## src/rtl/clock_div_pkg.sv

```systemverilog
// Shared encodings for the programmable clock divider.
// Contents: mode_e (value reported on the mode output), state_e (RUN/PAUSED
// FSM encoding), selector width, and a helper that maps the active divisor to
// its run-time mode code.
package clock_div_pkg;

    localparam int unsigned SEL_W  = 8;
    localparam int unsigned MODE_W = 2;

    typedef enum logic [MODE_W-1:0] {
        MODE_FAST   = 2'd0,
        MODE_SLOW   = 2'd1,
        MODE_PAUSED = 2'd2
    } mode_e;

    typedef enum logic {
        ST_RUN    = 1'b0,
        ST_PAUSED = 1'b1
    } state_e;

    // Mode code reported while running, from the active-divisor select bit.
    function automatic mode_e run_mode(input logic slow);
        return slow ? MODE_SLOW : MODE_FAST;
    endfunction

endpackage

```

## src/rtl/clock_div_prog_if.sv

```systemverilog
// Control/status bundle of the programmable clock divider.
// slave  (divider side): selector, key_n, pause, step in; clkout, tick, mode out.
// master (driver side) : the mirror image.
interface clock_div_prog_if;
    import clock_div_pkg::*;

    logic [SEL_W-1:0]  selector;
    logic              key_n;
    logic              pause;
    logic              step;
    logic              clkout;
    logic              tick;
    logic [MODE_W-1:0] mode;

    modport master (
        output selector, key_n, pause, step,
        input  clkout, tick, mode
    );

    modport slave (
        input  selector, key_n, pause, step,
        output clkout, tick, mode
    );

endinterface

```

## src/rtl/clock_div_prog_div_counter.sv

```systemverilog
// Half-period cycle counter with terminal-count compare.
// Ports: clkin/rst (sync, active-high), clear (force counter to 0),
// enable (count this cycle), limit (terminal count = divisor - 1),
// wrap (combinational: enabled and at terminal count, counter returns to 0).
module div_counter #(
    parameter int unsigned CNT_W = 26
) (
    input  logic             clkin,
    input  logic             rst,
    input  logic             clear,
    input  logic             enable,
    input  logic [CNT_W-1:0] limit,
    output logic             wrap
);

    logic [CNT_W-1:0] cnt_q;
    logic [CNT_W-1:0] cnt_d;

    // Compare against divisor-1 so a divisor of 2^CNT_W still fits CNT_W bits.
    always_comb begin
        wrap  = enable && (cnt_q == limit);
        cnt_d = cnt_q;
        if (clear || wrap) begin
            cnt_d = '0;
        end else if (enable) begin
            cnt_d = cnt_q + CNT_W'(1);
        end
    end

    always_ff @(posedge clkin) begin
        if (rst) begin
            cnt_q <= '0;
        end else begin
            cnt_q <= cnt_d;
        end
    end

endmodule

```

## src/rtl/clock_div_prog.sv

```systemverilog
// Programmable clock divider: clkout toggles every FAST_DIV or SLOW_DIV clkin
// cycles; can be paused and single-stepped one half-period at a time.
// Ports: clkin, rst (sync, active-high); bus (slave): selector, key_n, pause,
// step in; clkout (registered divided clock), tick (one-cycle pulse with each
// clkout toggle), mode (0 FAST, 1 SLOW, 2 PAUSED) out.
module clock_div_prog
    import clock_div_pkg::*;
#(
    parameter int unsigned CNT_W    = 26,
    parameter int unsigned FAST_DIV = 10000,
    parameter int unsigned SLOW_DIV = 50000000,
    parameter int unsigned SEL_SLOW = 48
) (
    input  logic            clkin,
    input  logic            rst,
    clock_div_prog_if.slave bus
);

    localparam logic [CNT_W-1:0] FAST_LIM = CNT_W'(FAST_DIV - 1);
    localparam logic [CNT_W-1:0] SLOW_LIM = CNT_W'(SLOW_DIV - 1);

    state_e state_q, state_d;
    logic   slow_q, slow_d;      // active divisor: 1 = SLOW_DIV
    logic   clkout_q, clkout_d;
    logic   tick_q, tick_d;
    mode_e  mode_q, mode_d;

    logic             req_slow_c;
    logic             step_c;
    logic             cnt_en_c;
    logic             wrap_c;
    logic [CNT_W-1:0] limit_c;

    assign req_slow_c = (bus.selector == SEL_W'(SEL_SLOW)) || !bus.key_n;
    // Step only counts when already paused and still holding pause.
    assign step_c     = (state_q == ST_PAUSED) && bus.pause && bus.step;
    assign cnt_en_c   = (state_q == ST_RUN);
    assign limit_c    = slow_q ? SLOW_LIM : FAST_LIM;

    div_counter #(
        .CNT_W (CNT_W)
    ) u_cnt (
        .clkin  (clkin),
        .rst    (rst),
        .clear  (step_c),
        .enable (cnt_en_c),
        .limit  (limit_c),
        .wrap   (wrap_c)
    );

    // Next state: a wrap or a step ends the half-period and is the only
    // point where the requested divisor becomes active.
    always_comb begin
        state_d  = bus.pause ? ST_PAUSED : ST_RUN;
        slow_d   = slow_q;
        clkout_d = clkout_q;
        tick_d   = 1'b0;
        if (wrap_c || step_c) begin
            clkout_d = ~clkout_q;
            tick_d   = 1'b1;
            slow_d   = req_slow_c;
        end
        mode_d = (state_d == ST_PAUSED) ? MODE_PAUSED : run_mode(slow_d);
    end

    always_ff @(posedge clkin) begin
        if (rst) begin
            state_q  <= ST_RUN;
            slow_q   <= 1'b0;
            clkout_q <= 1'b0;
            tick_q   <= 1'b0;
            mode_q   <= MODE_FAST;
        end else begin
            state_q  <= state_d;
            slow_q   <= slow_d;
            clkout_q <= clkout_d;
            tick_q   <= tick_d;
            mode_q   <= mode_d;
        end
    end

    assign bus.clkout = clkout_q;
    assign bus.tick   = tick_q;
    assign bus.mode   = MODE_W'(mode_q);

endmodule

```

## src/flat_wrapper.sv

```systemverilog
// flat-port wrapper written by rule: the top's interface ports become plain ports
module clock_div_prog_flat import clock_div_pkg::*;
#(
    parameter int unsigned CNT_W    = 26,
    parameter int unsigned FAST_DIV = 10000,
    parameter int unsigned SLOW_DIV = 50000000,
    parameter int unsigned SEL_SLOW = 48
)
  (clkin, rst, bus_selector, bus_key_n, bus_pause, bus_step, bus_clkout, bus_tick, bus_mode);
  clock_div_prog_if bus_i ();
  input  logic clkin;
  input  logic rst;
  input wire logic [$bits(bus_i.selector)-1:0] bus_selector;
  input wire logic [$bits(bus_i.key_n)-1:0] bus_key_n;
  input wire logic [$bits(bus_i.pause)-1:0] bus_pause;
  input wire logic [$bits(bus_i.step)-1:0] bus_step;
  output wire logic [$bits(bus_i.clkout)-1:0] bus_clkout;
  output wire logic [$bits(bus_i.tick)-1:0] bus_tick;
  output wire logic [$bits(bus_i.mode)-1:0] bus_mode;
  assign bus_i.selector = bus_selector;
  assign bus_i.key_n = bus_key_n;
  assign bus_i.pause = bus_pause;
  assign bus_i.step = bus_step;
  assign bus_clkout = bus_i.clkout;
  assign bus_tick = bus_i.tick;
  assign bus_mode = bus_i.mode;
  clock_div_prog #(.CNT_W(CNT_W), .FAST_DIV(FAST_DIV), .SLOW_DIV(SLOW_DIV), .SEL_SLOW(SEL_SLOW)) u_core (.clkin(clkin), .rst(rst), .bus(bus_i));
endmodule
```

## config.mk

```make
export PLATFORM = ihp-sg13g2
export DESIGN_NAME = clock_div_prog_flat
export DESIGN_NICKNAME = d
export VERILOG_FILES = /design/src/rtl/clock_div_pkg.sv /design/src/rtl/clock_div_prog_if.sv /design/src/rtl/clock_div_prog_div_counter.sv /design/src/rtl/clock_div_prog.sv /design/src/flat_wrapper.sv
export SDC_FILE = /design/constraint.sdc
export NUM_CORES = 1
export LEC_CHECK = 0
export BUFFER_PORTS_ARGS = -buffer_cell sg13g2_buf_2
export CAP_MARGIN = 10
export CORE_MARGIN = 20
export CORE_UTILIZATION = 52
export CTS_CLUSTER_SIZE = 5
export DETAILED_ROUTE_END_ITERATION = 7
export GPL_TIMING_DRIVEN = 0
export PLACE_DENSITY = 0.77
export SYNTH_ARGS = -nofsm -noshare
export SYNTH_HDL_FRONTEND = slang
export SYNTH_SLANG_ARGS = --single-unit
```

## constraint.sdc

```tcl
create_clock -name clkin -period 1.2 [get_ports clkin]
set_input_delay 0.12 -clock clkin [delete_from_list [all_inputs] [get_ports clkin]]
set_output_delay 0.12 -clock clkin [all_outputs]
set_load 0.02 [all_outputs]
```

## ihp-sg13g2_excerpts/config.mk

```make
# Excerpt of ihp-sg13g2/config.mk
# A value set with ?= is a default, which the design's own settings replace.
export DONT_USE_CELLS += \
sg13g2_lgcp_1 \
sg13g2_sighold \
sg13g2_slgcp_1 \
sg13g2_dfrbp_2
export MIN_ROUTING_LAYER    ?= Metal2
export MAX_ROUTING_LAYER    ?= Metal5
```

## ihp-sg13g2_excerpts/tech.lef

```lef
# Excerpt of ihp-sg13g2/lef/sg13g2_tech.lef
LAYER Metal2
  TYPE ROUTING ;
  DIRECTION VERTICAL ;
  PITCH 0.48 ;
  WIDTH 0.20 ;
END Metal2
LAYER Metal3
  TYPE ROUTING ;
  DIRECTION HORIZONTAL ;
  PITCH 0.42 ;
  WIDTH 0.20 ;
END Metal3
LAYER Metal4
  TYPE ROUTING ;
  DIRECTION VERTICAL ;
  PITCH 0.48 ;
  WIDTH 0.20 ;
END Metal4
LAYER Metal5
  TYPE ROUTING ;
  DIRECTION HORIZONTAL ;
  PITCH 0.42 ;
  WIDTH 0.20 ;
END Metal5
# Excerpt of ihp-sg13g2/lef/sg13g2_stdcell.lef
SITE CoreSite
  CLASS CORE ;
  SIZE 0.48 BY 3.78 ;
END CoreSite
```

## ihp-sg13g2_excerpts/setRC.tcl

```tcl
# Excerpt of ihp-sg13g2/setRC.tcl
# kohm/um and pF/um, for estimates until the routed wires are extracted.
set_layer_rc -layer Metal2 -resistance 2.53519E-03 -capacitance 1.69121E-04
set_layer_rc -layer Metal3 -resistance 1.54329E-03 -capacitance 1.82832E-04
set_layer_rc -layer Metal4 -resistance 6.31424E-04 -capacitance 1.66454E-04
set_layer_rc -layer Metal5 -resistance 6.84051E-04 -capacitance 8.57431E-05
set_wire_rc -signal -resistance 2.07259E-03 -capacitance 1.73072E-04
set_wire_rc -clock -resistance 2.48603E-03 -capacitance 1.44812E-04
```

## ihp-sg13g2_excerpts/cells.lib

```liberty
/* Parts of the Liberty data used for synthesis and timing (excerpt, values as in the source).
   Cells: for some kinds of gate, the type with the most instances after synthesis of the first run.
   Some cells of the worst setup path after layout of the first run are included. Delay tables are
   given for some arcs of that path. Everything else is left out. */
/* ihp-sg13g2/lib/sg13g2_stdcell_typ_1p20V_25C.lib */
library (sg13g2_stdcell_typ_1p20V_25C) {
  delay_model : table_lookup;
  capacitive_load_unit (1,pf);
  leakage_power_unit : "1pW";
  time_unit : "1ns";
  voltage_unit : "1V";
  input_threshold_pct_fall : 50;
  input_threshold_pct_rise : 50;
  nom_temperature : 25;
  nom_voltage : 1.2;
  output_threshold_pct_fall : 50;
  output_threshold_pct_rise : 50;
  slew_lower_threshold_pct_fall : 20;
  slew_lower_threshold_pct_rise : 20;
  slew_upper_threshold_pct_fall : 80;
  slew_upper_threshold_pct_rise : 80;
  operating_conditions (sg13g2_stdcell_typ_1p20V_25C) {
    process : 1;
    temperature : 25;
    voltage : 1.2;
  }
  lu_table_template (TIMING_DELAY_7x7ds1) {
    variable_1 : input_net_transition;
    variable_2 : total_output_net_capacitance;
  }
  cell (sg13g2_a21oi_1) {
    area : 9.072;
    pin (Y) {
      direction : "output";
      function : "!((A1*A2)+B1)";
      max_capacitance : 0.3;
      timing () {
        related_pin : "A2";
        timing_sense : negative_unate;
        timing_type : combinational;
        cell_fall (TIMING_DELAY_7x7ds1) {
          index_1 ("0.0186, 0.0966, 0.174, 0.3294, 0.6408, 1.263, 2.5074");
          index_2 ("0.001, 0.0234, 0.039, 0.0648, 0.108, 0.18, 0.3");
          values ( \
            "0.0437264, 0.138243, 0.202253, 0.307777, 0.484323, 0.777835, 1.26719", \
            "0.0725252, 0.175583, 0.240124, 0.345771, 0.522307, 0.816419, 1.30523", \
            "0.0914559, 0.207923, 0.275062, 0.381905, 0.558629, 0.85247, 1.34211", \
            "0.117786, 0.261257, 0.336195, 0.449849, 0.629933, 0.924408, 1.41415", \
            "0.153592, 0.344823, 0.436272, 0.566693, 0.762833, 1.06775, 1.55973", \
            "0.200996, 0.46861, 0.587389, 0.752247, 0.983912, 1.32493, 1.84301", \
            "0.265774, 0.637842, 0.805929, 1.027, 1.32473, 1.73945, 2.33171" \
          );
        }
      }
    }
    pin (A1) {
      direction : "input";
      capacitance : 0.00301392;
    }
    pin (A2) {
      direction : "input";
      capacitance : 0.00304949;
    }
    pin (B1) {
      direction : "input";
      capacitance : 0.00287829;
    }
  }
  cell (sg13g2_and2_1) {
    area : 9.072;
    cell_leakage_power : 137.61;
    pin (X) {
      direction : "output";
      function : "(A*B)";
      max_capacitance : 0.3;
    }
    pin (A) {
      direction : "input";
      capacitance : 0.00254256;
    }
    pin (B) {
      direction : "input";
      capacitance : 0.00253612;
    }
  }
  cell (sg13g2_dfrbpq_1) {
    area : 48.9888;
    cell_leakage_power : 510.516;
    pin (Q) {
      direction : "output";
      function : "IQ";
      max_capacitance : 0.3;
    }
    pin (CLK) {
      direction : "input";
      capacitance : 0.00276968;
    }
    pin (D) {
      direction : "input";
      capacitance : 0.00141962;
    }
    pin (RESET_B) {
      direction : "input";
      capacitance : 0.00508666;
    }
    ff (IQ,IQN) {
      clear : "RESET_B'";
      clocked_on : "CLK";
      next_state : "D";
    }
  }
  cell (sg13g2_nand2_1) {
    area : 7.2576;
    cell_leakage_power : 81.2456;
    pin (Y) {
      direction : "output";
      function : "!(A*B)";
      max_capacitance : 0.3;
    }
    pin (A) {
      direction : "input";
      capacitance : 0.00288593;
    }
    pin (B) {
      direction : "input";
      capacitance : 0.00297812;
    }
  }
  cell (sg13g2_nor2_1) {
    area : 7.2576;
    cell_leakage_power : 82.9235;
    pin (Y) {
      direction : "output";
      function : "!(A+B)";
      max_capacitance : 0.3;
    }
    pin (A) {
      direction : "input";
      capacitance : 0.00304068;
    }
    pin (B) {
      direction : "input";
      capacitance : 0.00291906;
    }
  }
  cell (sg13g2_nor4_1) {
    area : 10.8864;
    pin (Y) {
      direction : "output";
      function : "!(A+B+C+D)";
      max_capacitance : 0.3;
      timing () {
        related_pin : "A";
        timing_sense : negative_unate;
        timing_type : combinational;
        cell_rise (TIMING_DELAY_7x7ds1) {
          index_1 ("0.0186, 0.0966, 0.174, 0.3294, 0.6408, 1.263, 2.5074");
          index_2 ("0.001, 0.0234, 0.039, 0.0648, 0.108, 0.18, 0.3");
          values ( \
            "0.11587, 0.382602, 0.56597, 0.868755, 1.37557, 2.22015, 3.62772", \
            "0.141161, 0.408673, 0.592505, 0.895954, 1.40331, 2.24826, 3.6561", \
            "0.158012, 0.427982, 0.612178, 0.915749, 1.42368, 2.26837, 3.67606", \
            "0.18102, 0.462158, 0.646941, 0.950795, 1.46273, 2.30383, 3.71338", \
            "0.208862, 0.519243, 0.710474, 1.01744, 1.52613, 2.37165, 3.78028", \
            "0.236476, 0.607658, 0.814623, 1.13724, 1.65633, 2.50466, 3.91235", \
            "0.267911, 0.735866, 0.97832, 1.33281, 1.88841, 2.76148, 4.1777" \
          );
        }
      }
    }
    pin (A) {
      direction : "input";
      capacitance : 0.00298675;
    }
    pin (B) {
      direction : "input";
      capacitance : 0.003003;
    }
    pin (C) {
      direction : "input";
      capacitance : 0.00297233;
    }
    pin (D) {
      direction : "input";
      capacitance : 0.00283259;
    }
  }
  cell (sg13g2_xor2_1) {
    area : 14.5152;
    cell_leakage_power : 184.817;
    pin (X) {
      direction : "output";
      function : "(A^B)";
      max_capacitance : 0.3;
    }
    pin (A) {
      direction : "input";
      capacitance : 0.00574527;
    }
    pin (B) {
      direction : "input";
      capacitance : 0.00513561;
    }
  }
}
```

* Yosys cells after proc, flatten, opt, wreduce, memory -nomap -nowiden
Index checks and enable logic that the tools add are counted.
** Cells by class
- $add $sub $neg :: 1
- Multipliers :: 0
- Div/mod/pow operators :: 0
- Order comparisons :: 0
- Eq/ne operators :: 2
- Shifts and indexed selects :: 0
- Mux-type cells :: 6
- Bitwise gates (word level) :: 2
- Reduce and logical (&&, ||, !) cells :: 8
** Operator list (number)
- adder 26 x 1 -> 26 bit (second input constant) :: 1
- == test 26 bit :: 1
- two-way mux 26 bit :: 1
- == test 8 x 6 -> 1 bit (second input constant) :: 1
- two-way mux 1 bit :: 4
- OR reduction 2 bit :: 2
- logical AND 1 bit :: 3
- logical OR 1 bit :: 2
- two-way mux 2 bit :: 1
- inverter 1 bit :: 2
- logical NOT 1 bit :: 1
** Word-level totals
- Register bits :: 32
- Latch bits :: 0
- Memory bits (writable) :: 0
- Bits in read-only memories :: 0
- Bits of input ports :: 13
- Output and inout bits :: 4
- Logic and storage cells :: 26
- Memories :: 0

* Depth between registers and ports, before layout
Gate-level depths: netlist of the first run.
- Depth in word-level cells :: 7
- Gate-level depth with buffers :: 7
- Depth with buffers taken out :: 6

* By module
Synthesis of the first run repeated with hierarchy kept, for this count alone.
** Second synthesis, totals
- Cells, all modules :: 189
- Area total of the unflattened synthesis :: 3289.5 um2
** By module, submodules not included
- div_counter :: instances 1, cells each 163, area an instance 2837.7 um2, seq. area each 1273.7 um2
- clock_div_prog :: instances 1, cells each 26, area an instance 451.8 um2, seq. area each 244.9 um2

* Worst setup path after synthesis of the first run
No wires, ideal clock.
- Path type :: register to register
- Start :: register u_core.u_cnt.cnt_q[0]
- End :: register u_core.u_cnt.cnt_q[25]
- Setup time :: 0.120 ns
- Arrival time :: 1.203 ns
- Data required time :: 1.080 ns
- Path slack :: -0.123 ns
- Stages on the path, launching flop included :: 7
- Buffers on the path :: 0
- Period minus slack after synthesis :: 1.323 ns
- Cells stage by stage :: dfrbpq_1 -> nor2b_2 -> nand4_1 -> nor4_2 -> nand4_1 -> xor2_1 -> nor2_2
** Between the ends
- Cells in the longest elaborated chain, start to end :: 4
- Elaborated cells between the ends (all ways) :: 5
- Those cells by class :: add/sub (1); eq/ne (1); reduce/logical (3)
** RTL lines
- start, declared :: RTL line clock_div_prog_div_counter.sv:16 : logic [CNT_W-1:0] cnt_q;
- start signal, assigned :: RTL line clock_div_prog_div_counter.sv:34 : cnt_q <= cnt_d;
- branches (longest 4 deep; another with adder 26 x 1 -> 26 bit)
Parallel ways; which one is timed is not known.
A chain may end at the register's enable or synchronous reset.

* Worst setup path after layout of the first run
- Start :: register u_core.u_cnt.cnt_q[21]
- End :: register u_core.mode_q[0] (netlist: u_core.bus.mode[0])
** Between the ends
- Cells in the longest elaborated chain, start to end :: 5
** RTL lines
- == test 26 bit :: RTL line clock_div_prog_div_counter.sv:21 : wrap = enable && (cnt_q == limit);
- logical AND 1 bit :: RTL line clock_div_prog_div_counter.sv:21
- logical OR 1 bit :: RTL line clock_div_prog.sv:58 : if (wrap_c || step_c) begin
- two-way mux 1 bit :: RTL line clock_div_prog.sv:58
- two-way mux 1 bit :: RTL line clock_div_pkg.sv:23 : return slow ? MODE_SLOW : MODE_FAST;
- end signal, assigned :: RTL line clock_div_prog.sv:78 : mode_q <= mode_d;
- end, declared :: RTL line clock_div_prog.sv:26 : mode_e mode_q, mode_d;
No other way between the ends.

* Cells and area after synthesis of the first run, for the excerpt's cell types
** Cells by type
- dfrbpq_1 :: number 31, area of all instances 1518.7 um2
- nor2_1 :: number 30, area of all instances 217.7 um2
- xor2_1 :: number 17, area of all instances 246.8 um2
- nand2_1 :: number 11, area of all instances 79.8 um2
- and2_1 :: number 6, area of all instances 54.4 um2
- nor4_1 :: number 5, area of all instances 54.4 um2
- a21oi_1 :: number 4, area of all instances 36.3 um2
- other types (17) :: number 54, area of all instances 593.3 um2
- total :: number 158, area of all instances 2801.4 um2

* Cell delays on the worst setup path of the routed design of the first run
With extracted wires. A load is pins plus wire; the timer also models wire resistance, so a delay can differ from the table's value at that load.
** Launch
- Path type :: register to register
- Clock arrival at the launching flip-flop :: 0.2112 ns
** Arcs
- dfrbpq_2 :: timing arc CLK->Q, edge in and out rise->fall, input wire delay 0.0000 ns, input slew 0.0353 ns, fanout 3, output load 0.0097 pF, arc delay 0.1866 ns
- buf_1 :: timing arc A->X, edge in and out fall->fall, input wire delay 0.0001 ns, input slew 0.0287 ns, fanout 1, output load 0.0038 pF, arc delay 0.0637 ns
- nor4_1 :: timing arc A->Y, edge in and out fall->rise, input wire delay 0.0000 ns, input slew 0.0220 ns, fanout 1, output load 0.0051 pF, arc delay 0.1655 ns
- a21oi_1 :: timing arc A2->Y, edge in and out rise->fall, input wire delay 0.0000 ns, input slew 0.1474 ns, fanout 2, output load 0.0138 pF, arc delay 0.1489 ns
- buf_1 :: timing arc A->X, edge in and out fall->fall, input wire delay 0.0002 ns, input slew 0.1075 ns, fanout 1, output load 0.0048 pF, arc delay 0.0980 ns
- nor4_1 :: timing arc D->Y, edge in and out fall->rise, input wire delay 0.0000 ns, input slew 0.0274 ns, fanout 1, output load 0.0054 pF, arc delay 0.1269 ns
- a21o_1 :: timing arc A2->X, edge in and out rise->rise, input wire delay 0.0001 ns, input slew 0.1530 ns, fanout 3, output load 0.0137 pF, arc delay 0.1762 ns
- a22oi_1 :: timing arc B2->Y, edge in and out rise->fall, input wire delay 0.0001 ns, input slew 0.0691 ns, fanout 2, output load 0.0068 pF, arc delay 0.0779 ns
- nor2_1 :: timing arc A->Y, edge in and out fall->rise, input wire delay 0.0000 ns, input slew 0.0741 ns, fanout 1, output load 0.0033 pF, arc delay 0.0730 ns
** At the end point
- Arrival time :: 1.3286 ns
- Data required time :: 1.2911 ns
- Path slack :: -0.0375 ns

==> out/metrics.yaml, run 1 <==
ys_ff_latch: 31
dieWidth_um: 113.4
cellLeakagePower_nw: 96.65
cts_tree: "built"
rows: 18
timing_worst_setup_path_type: "register to register"
path_cells: "buf_1 > nor4_1 > a21oi_1 > buf_1 > nor4_1 > a21o_1 > a22oi_1 > nor2_1"
wl_um: 4863
max_freq_mhz: 808.1
synth_top_cell_area_share_pct: 54.21
holdWs_ns: 0.05010
grt_pass1_vias: 1333
ys_types: 24
crit_path_start_kind: "register"
synthesis.area_sq_mm: 0.002801
startpoint: "u_core.u_cnt.cnt_q[21]$_SDFFE_PP0N_"
port_buffers: 16
wire_per_inst_um: 19.45
grt_pass1_wl_um: 7646
synthTopCellsByArea: "dfrbpq_1, xor2_1, nor2_1"
ant_nets: 0
reg2reg_slack_ns: -0.04
cts_buffer_depth: 2
period_needed_ns: 1.237
pre_cts_ws_ns: -0.5027
hold_class: "primary input to register"
fin_area_sq_mm: 0.003850
die_h_um: 113.4
tap_cells: 0
rr_endpoint: "u_core.bus.mode[0]$_SDFF_PP0_"
syn_area_per_cell_sq_um: 17.73
critical_path_depth: 8
clock_latency_ns: 0.22
final_nets: 264
crit_family: "compound AO/OA/AOI/OAI gates"
core-area_sq_mm: 0.004964
cp.arrival_ns: 1.33
cp.buffers_inverters: 2
dr_total_vias: 1304
violations: "negative setup slack"
drv_fanout: 0
hpwlAfterDp_um: 3241
critPathMaxStageDelay_ns: 0.19
crit_fanout: 3
drive_gt1_share_pct: 30.40
postPlaceCellArea_sq_mm: 0.003211
first_pass_iters: 4
setup_viol: 25
hold_viol_final: 0
grt_max_degree: 9
slowest_stage: "dfrbpq_2"
cap_viol_max_count: 0
endpoint_kind: "register"
path_clk_slew_ns: 0.04
antenna_cells: 0
syn_inst: 158
yosysWarnings: 1
yosysTopAreaCell: "dfrbpq_1"
cp.required_ns: 1.29
area_growth_pct: 37.44
worst_slew_pin_slew_ns: 0.1939
p_per_area_mw_per_mm2: 545.7
dieArea_sq_mm: 0.01286
htreeDepth: 3
r2r_cells: 8
globalRouteTotalUtil_pct: 5.475
drc: 0
first_iter_violations: 62
antenna_found_initial: 0
final_cell_mix: "tiehi, buf_1, buf_2, dfrbpq_1, xor2_1"
initial_core_util_pct: 56.43
synth_ff_type: "dfrbpq_1"
layout_worst_path_cycle_share_pct: 103.1
ios: 17
viasPerCell: 5.216
numCtsBuffers: 9
reg2reg_from: "u_core.u_cnt.cnt_q[21]$_SDFFE_PP0N_"
cts-root-buf: "buf_4"
max_slew_margin_pct: 92.27
grt_overflow_total: 0
worst_slack_ns: -0.03746
final_common_cell: "tiehi"
rsz0062_at_grt: "true"
globalplace.congestion: 0.4636
ir_worst_vdd_mv: 6.126
finClkSkew_ns: 0.005615
maxSlewViolCount: 0
status: "finished with violations"
worstSetupEndpoint: "u_core.bus.mode[0]$_SDFF_PP0_"
cts_sinks: 31
yosysSeqAreaShare_pct: 54.21
## cell type report
| class | count | area [sq um] |
|---|---|---|
| multi-input cells | 120 | 1305 |
| flip-flops and latches | 31 | 1542 |
| clock buffers | 9 | 130.6 |
| repair buffers | 53 | 533.4 |
| inverters | 2 | 10.89 |
| tie cells | 31 | 225.0 |
| plain buffers | 3 | 97.98 |
| clock inverters | 1 | 5.443 |
| fillers | 201 | 1114 |
## Yosys cell counts (2+ instances only)
| cell type | count |
|---|---|
| dfrbpq_1 | 31 |
| xor2_1 | 17 |
| nor3_1 | 4 |
| a221oi_1 | 2 |
| and2_1 | 6 |
| inv_1 | 2 |
| nand4_1 | 9 |
| nor4_1 | 5 |
| a21oi_1 | 4 |
| nand3_1 | 10 |
| buf_1 | 2 |
| nor2_1 | 30 |
| and3_1 | 4 |
| nor2b_1 | 3 |
| nand2_1 | 11 |
| buf_2 | 2 |
| xnor2_1 | 8 |
| nor2_2 | 2 |
## per-stage QoR
| step | instances | TNS, ns | util, % | power [mW] |
|---|---|---|---|---|
| 2_1_floorplan | 188 | -0.1800 | - | 1.516 |
| 3_3_place_gp | 204 | -4.350 | 64.25 | 1.553 |
| 3_5_place_dp | 207 | -10.13 | 64.69 | 1.558 |
| 4_1_cts | 240 | -0.01457 | 73.28 | 2.088 |
| 5_1_grt | 250 | -2.796 | 77.56 | 2.177 |
| 6_report | 250 | -0.6563 | 77.56 | 2.101 |
## worst min-delay path by stage
stage                                          to       from  cells after the start
floorplan           u_core.bus.mode[0]$_SDFF_PP0_  bus_pause                      1
global placement    u_core.bus.mode[0]$_SDFF_PP0_  bus_pause                      2
detailed placement  u_core.bus.mode[0]$_SDFF_PP0_  bus_pause                      2
CTS                 u_core.bus.mode[0]$_SDFF_PP0_  bus_pause                      2
global route        u_core.bus.mode[0]$_SDFF_PP0_  bus_pause                      2
finish              u_core.bus.mode[0]$_SDFF_PP0_  bus_pause                      2
## state kept, by name (all words and copies together), names as in the netlist
| name | count |
|---|---|
| u_core.bus.mode | 1 |
| u_core.slow_q | 1 |
| u_core.bus.clkout | 1 |
| u_core.bus.tick | 1 |
| u_core.u_cnt.cnt_q | 26 |
| u_core.state_q | 1 |
## routing by layer
metal / GRT usage [%] / routed length, um / share of wire, % / vias to the layer above
Metal1: - / - / - / 716
Metal2: 13.72 / 2707 / 56 / 566
Metal3: 8.786 / 2039 / 42 / 22
Metal4: 0 / 116 / 2.4 / 0
Metal5: 0 / 0 / 0 / -
## where the power goes
| part | internal (mW) | total (mW) | switching (mW) |
|---|---|---|---|
| registers | 1.44 | 1.45 | 0.0145 |
| logic | 0.0733 | 0.142 | 0.0688 |
| clock network | 0.276 | 0.509 | 0.233 |
## cell families (layout without fill, tap and decap cells)
group | count (synthesis) | count (layout) | synth area share [%]
and+or+nand+nor | 87 | 87 | 27.85
buffers and inverters | 6 | 68 | 1.554
other | 1 | 31 | 0.2591
DFF | 31 | 31 | 54.21
AOI/OAI and AO/OA | 8 | 8 | 3.172
xor gates and xnor gates | 25 | 25 | 12.95
## timing repair
action,CTS,global route
hold buffers,0,0
cloned,0,0
setup buffers,27,10
resized for setup,32,19
pin swaps,16,20
setup endpoints to repair,29,28
Note: power is estimated with default switching activity, not from simulation.
==> run 2: changes to the inputs <==
Settings changed: GPL_TIMING_DRIVEN 0 to 1.
==> out/metrics.yaml, run 2 (same netlist as run 1, synthesis figures left out) <==
cts-root-buf: "buf_4"
cp.required_ns: 1.29  # about the same
p_per_area_mw_per_mm2: 557.6  # +2.2%
ant_nets: 0  # unchanged
wl_um: 5156  # +6.0%
final_nets: 267  # +1.1%
ir_worst_vdd_mv: 5.624  # -8.2%
first_iter_violations: 84  # +35%
n_fill_cell: 207  # +3.0%
first_pass_iters: 4  # unchanged
wl_metal3_um: 2116  # +3.8%
cellLeakagePower_nw: 100.2  # +3.7%
critical_path_depth: 8  # unchanged
path_clk_slew_ns: 0.04  # about the same
hold_buffers: 0  # unchanged
path_cells: "and2_1 > nand4_1 > buf_1 > nor4_2 > buf_2 > nand4_1 > xor2_1 > nor2_2"
r2r_cells: 8  # unchanged
finClkSkew_ns: 0.007092  # +0.001477 ns
port_buffers: 16  # unchanged
cap_viol_max_count: 0  # unchanged
worstSetupEndpoint: "u_core.u_cnt.cnt_q[25]$_SDFFE_PP0N_"
status: "finished with violations"
rr_endpoint: "u_core.u_cnt.cnt_q[25]$_SDFFE_PP0N_"
cts_sinks: 31  # unchanged
worst_slew_pin_slew_ns: 0.1752  # -0.01873 ns
crit_path_start_kind: "register"
tap_cells: 0  # unchanged
routedLengthmetal2_um: 2802  # +3.5%
final_common_cell: "buf_1"
dieArea_sq_mm: 0.01286  # unchanged
htreeDepth: 3  # unchanged
crit_fanout: 6  # +3
max_freq_mhz: 779.4  # -3.5%
period_needed_ns: 1.283  # +0.04550 ns
reg2reg_slack_ns: -0.08  # -0.05 ns
p_total_mw: 2.078  # -1.1%
setup_viol: 10  # -60%
pre_cts_ws_ns: -0.04323  # +0.4594 ns
cp_common_cell: "nand4_1"
maxSlewViolCount: 0  # unchanged
antenna_found_initial: 0  # unchanged
metal4WireLength_um: 237  # +100%
drc: 0  # unchanged
crit_family: "simple AND/OR/NAND/NOR gates"
top_register: "u_core.u_cnt.cnt_q"
globalplace.congestion: 0.4658  # +0.47%
holdWs_ns: 0.04903  # -0.001071 ns
area_growth_pct: 33.03
final_cell_mix: "buf_1, tiehi, nor2_1, dfrbpq_1, buf_2"
max_slew_margin_pct: 93.01  # +0.75 points
dieWidth_um: 113.4  # unchanged
hpwlAfterDp_um: 3817  # +18%
reg2reg_from: "u_core.u_cnt.cnt_q[11]$_SDFFE_PP0N_"
hold_viol_final: 0  # unchanged
die_h_um: 113.4  # unchanged
antenna_cells: 0  # unchanged
grt_overflow_total: 0  # unchanged
cts_tree: "built"
drive_gt1_share_pct: 20.55  # -9.8 points
worst_slack_ns: -0.08297  # -0.04550 ns
rsz0062_at_grt: "true"
cp.buffers_inverters: 2  # unchanged
dr_total_vias: 1396  # +7.1%
numCtsBuffers: 9  # unchanged
slowest_stage: "dfrbpq_1"
clock_latency_ns: 0.21  # about the same
cts_buffer_depth: 2  # unchanged
layout_worst_path_cycle_share_pct: 106.9  # +3.8 points
initial_core_util_pct: 56.43  # unchanged
timing_worst_setup_path_type: "register to register"
fin_setup_tns_ns: -0.2265  # +0.4298 ns
grt_pass1_wl_um: 8121  # +6.2%
hold_class: "primary input to register"
grt_max_degree: 9  # unchanged
viasPerCell: 5.518  # +5.8%
grt_pass1_vias: 1376  # +3.2%
wire_per_inst_um: 20.38  # +4.8%
violations: "negative setup slack"
rows: 18  # unchanged
largest_reg_flops: 26  # unchanged
ios: 17  # unchanged
cp.arrival_ns: 1.37  # +0.04 ns
core-area_sq_mm: 0.004964  # unchanged
critPathMaxStageDelay_ns: 0.22  # +0.03 ns
globalRouteTotalUtil_pct: 5.828  # +0.35 points
drv_fanout: 0  # unchanged
endpoint_kind: "register"
startpoint: "u_core.u_cnt.cnt_q[11]$_SDFFE_PP0N_"
[run 2: cell count changes in the layout (fill, tap and decap cells not counted), moves of 4 or more]
| cell | delta |
|---|---|
| buf_1 | +5 |
| buf_16 | -4 |
| dfrbpq_1 | +11 |
| dfrbpq_2 | -11 |
| nor2_1 | +14 |
| nor2_2 | -14 |
[run 2: routing by layer]
| layer | GRT usage [%] | vias up | share of wire (%) |
|---|---|---|---|
| Metal5 | 0 | - | 0 |
| Metal4 | 0 | 0 | 4.6 |
| Metal3 | 8.529 | 42 | 41 |
| Metal2 | 15.70 | 625 | 54 |
| Metal1 | - | 729 | - |
[run 2: timing repair]
item | CTS | global route
gates resized for setup | 8 | 7
setup buffers | 9 | 3
setup endpoints to repair | 29 | 29
pin swaps | 7 | 10
[run 2: worst min-delay path by stage]
stage | start | end | slack [ns] | cells past startpoint
finish | bus_pause | u_core.bus.mode[0]$_SDFF_PP0_ | 0.05 | 2
global route | bus_pause | u_core.bus.mode[0]$_SDFF_PP0_ | 0.04 | 2
CTS | bus_pause | u_core.bus.mode[0]$_SDFF_PP0_ | 0.04 | 2
detailed placement | bus_pause | u_core.bus.mode[0]$_SDFF_PP0_ | 0.27 | 2
global placement | bus_pause | u_core.bus.mode[0]$_SDFF_PP0_ | 0.26 | 2
floorplan | bus_pause | u_core.bus.mode[0]$_SDFF_PP0_ | 0.18 | 1
[run 2: final cells by class]
cell class	count	area, sq um	area share (%)
repair buffers	59	538.9	14.46
flip-flops and latches	31	1522	40.85
tie cells	31	225.0	6.037
multi-input cells	120	1294	34.71
clock inverters	1	5.443	0.1461
inverters	2	10.89	0.2921
clock buffers	9	130.6	3.505
[run 2: stage by stage]
step           std cells  instance area [sq um]  utilization [%]
2_1_floorplan        188                   3045                -
3_3_place_gp         231                   3420            68.90
3_5_place_dp         231                   3420            68.90
4_1_cts              250                   3665            73.83
5_1_grt              253                   3727            75.07
6_report             253                   3727            75.07
[run 2: report_power, final]
group | internal [mW] | switching (mW) | total, mW
Sequential | 1.43 | 0.0148 | 1.45
Clock | 0.276 | 0.238 | 0.514
Combinational | 0.0518 | 0.0631 | 0.115
Total | 1.76 | 0.316 | 2.08
==> run 3: changes to the inputs <==
Settings changed: HOLD_SLACK_MARGIN from default to 0.15.
==> out/metrics.yaml, run 3 (same netlist as run 1, synthesis figures left out) <==
final_cell_mix: "buf_1, tiehi, dfrbpq_1, buf_2, nor2_2"
grt_overflow_total: 0  # unchanged
grt_max_degree: 9  # unchanged
hold_viol_final: 0  # unchanged
power_switching_mw: 0.3230  # +2.2%
antenna_cells: 0  # unchanged
largest_reg_flops: 26  # unchanged
area_growth_pct: 38.28
setup_viol: 10  # unchanged
dieArea_sq_mm: 0.01286  # unchanged
layout_worst_path_cycle_share_pct: 107.4  # +0.49 points
rows: 18  # unchanged
p_total_mw: 2.093  # +0.70%
drv_fanout: 0  # unchanged
timing_worst_setup_path_type: "register to register"
clock_latency_ns: 0.21  # about the same
hpwlAfterDp_um: 3817  # unchanged
max_slew_margin_pct: 93.20  # +0.18 points
cts-root-buf: "buf_4"
crit_family: "simple AND/OR/NAND/NOR gates"
globalRouteTotalUtil_pct: 5.992  # +0.16 points
metal4WireLength_um: 257  # +8.4%
final_common_cell: "buf_1"
final_core_util_pct: 78.03  # +3.0 points
ios: 17  # unchanged
violations: "negative setup slack"
min_path_cells: 4  # +2
path_clk_slew_ns: 0.04  # about the same
p_int_mw: 1.769  # +0.43%
path_cells: "and2_1 > nand4_1 > buf_1 > nor4_2 > buf_2 > nand3_1 > xor2_1 > nor2_1"
hold_class: "primary input to register"
max_freq_mhz: 775.9  # -0.46%
drive_gt1_share_pct: 28.68  # +8.1 points
port_buffers: 16  # unchanged
critPathMaxStageDelay_ns: 0.23  # about the same
tap_cells: 0  # unchanged
die_h_um: 113.4  # unchanged
initial_core_util_pct: 56.43  # unchanged
status: "finished with violations"
dp.cells: 231  # unchanged
hold_end: "u_core.slow_q$_SDFF_PP0_"
cts_sinks: 31  # unchanged
ir_worst_vdd_mv: 3.649  # -35%
rr_endpoint: "u_core.u_cnt.cnt_q[24]$_SDFFE_PP0N_"
ant_nets: 0  # unchanged
fin_setup_tns_ns: -0.3079  # -0.08140 ns
antenna_found_initial: 0  # unchanged
cts_buffer_depth: 2  # unchanged
cp.required_ns: 1.27  # -0.02 ns
worst_slew_pin_slew_ns: 0.1706  # -0.004594 ns
first_pass_iters: 4  # unchanged
core-area_sq_mm: 0.004964  # unchanged
swShare_pct: 15.44  # +0.22 points
final_nets: 272  # +1.9%
cellLeakagePower_nw: 96.76  # -3.5%
r2r_cells: 8  # unchanged
stdcell_count: 258  # +2.0%
maxSlewViolCount: 0  # unchanged
reg2reg_from: "u_core.u_cnt.cnt_q[11]$_SDFFE_PP0N_"
comb_power_share_pct: 6.3  # +0.8 points
crit_fanout: 6  # unchanged
endpoint_kind: "register"
top_register: "u_core.u_cnt.cnt_q"
viasPerCell: 5.457  # -1.1%
cp.buffers_inverters: 2  # unchanged
pwr-share-clk_pct: 24.4  # -0.4 points
routedLengthmetal2_um: 2955  # +5.5%
period_needed_ns: 1.289  # +0.005888 ns
drc: 0  # unchanged
fin_area_sq_mm: 0.003874  # +3.9%
reg2reg_slack_ns: -0.09  # about the same
power_frac_seq_pct: 69.3  # -0.4 points
grt_pass1_vias: 1389  # +0.94%
dieWidth_um: 113.4  # unchanged
rsz0062_at_grt: "true"
postPlaceCellArea_sq_mm: 0.003420  # unchanged
dr_total_vias: 1408  # +0.86%
first_iter_violations: 86  # +2.4%
p_per_area_mw_per_mm2: 540.2  # -3.1%
htreeDepth: 3  # unchanged
wl_um: 5354  # +3.8%
slowest_stage: "dfrbpq_1"
cp.arrival_ns: 1.36  # about the same
globalplace.congestion: 0.4658  # unchanged
cts_tree: "built"
numCtsBuffers: 9  # unchanged
worst_slack_ns: -0.08885  # -0.005888 ns
min_from: "bus_key_n"
wl_metal3_um: 2142  # +1.2%
finClkSkew_ns: 0.006035  # -0.001057 ns
cap_viol_max_count: 0  # unchanged
grt_pass1_wl_um: 8352  # +2.8%
wire_per_inst_um: 20.75  # +1.8%
n_fill_cell: 183  # -12%
crit_path_start_kind: "register"
==> run 3: what timing repair did <==
action / CTS / global route
endpoints found under the setup margin: 29 / 29
hold buffers: 2 / 0
endpoints found under the hold margin: 2 / 0
gates resized for setup: 8 / 30
pin swaps: 7 / 29
setup buffers: 9 / 6
==> run 3: through the flow <==
stage	worst slack, ns	hold slack [ns]
after floorplan	-0.07085	0.1759
after detailed placement	-0.04323	0.2693
after global routing	-0.1752	0.1827
after global placement	0.009830	0.2613
after CTS	-0.01286	0.1740
final	-0.08885	0.1839
==> run 3: power by group through the flow <==
stage          logic [mW]  registers, mW  clock network [mW]
2_1_floorplan      0.0467           1.47                   0
3_3_place_gp        0.102           1.46                   0
3_5_place_dp        0.108           1.46                   0
4_1_cts             0.114           1.45               0.526
5_1_grt             0.143           1.45               0.567
6_report            0.131           1.45               0.510
==> run 3: final cells by class <==
class	count	area, sq um	share of cell area, %
flip-flops and latches	31	1522	39.30
multi-input cells	120	1375	35.50
inverters	2	10.89	0.2810
tie cells	31	225.0	5.808
repair buffers	64	604.2	15.60
clock buffers	9	130.6	3.372
clock inverters	1	5.443	0.1405
==> run 3: how the worst max path moves through the flow <==
stage	startpoint	endpoint	slack (ns)	cells after the start
4_1_cts	u_core.u_cnt.cnt_q[0]$_SDFFE_PP0N_	u_core.u_cnt.cnt_q[25]$_SDFFE_PP0N_	-0.01	8
2_1_floorplan	u_core.u_cnt.cnt_q[0]$_SDFFE_PP0N_	u_core.u_cnt.cnt_q[25]$_SDFFE_PP0N_	-0.07	6
3_5_place_dp	u_core.u_cnt.cnt_q[10]$_SDFFE_PP0N_	u_core.u_cnt.cnt_q[25]$_SDFFE_PP0N_	-0.04	7
5_1_grt	u_core.u_cnt.cnt_q[11]$_SDFFE_PP0N_	u_core.u_cnt.cnt_q[24]$_SDFFE_PP0N_	-0.18	8
3_3_place_gp	u_core.u_cnt.cnt_q[21]$_SDFFE_PP0N_	u_core.u_cnt.cnt_q[23]$_SDFFE_PP0N_	0.01	7
6_report	u_core.u_cnt.cnt_q[11]$_SDFFE_PP0N_	u_core.u_cnt.cnt_q[24]$_SDFFE_PP0N_	-0.09	8
==> run 3: worst min-delay path: cells and delay by family <==
kind | cells | cell delay (ns)
buf+inv | 2 | 0.10
simple gates | 1 | 0.04
compound gates | 1 | 0.08
==> run 3: per-layer routing <==
metal	part of all wire (%)	track usage, %	vias up
Metal3	40	8.529	51
Metal2	55	16.46	618
Metal4	4.8	0	0
Metal5	0	0	-
Metal1	-	-	739
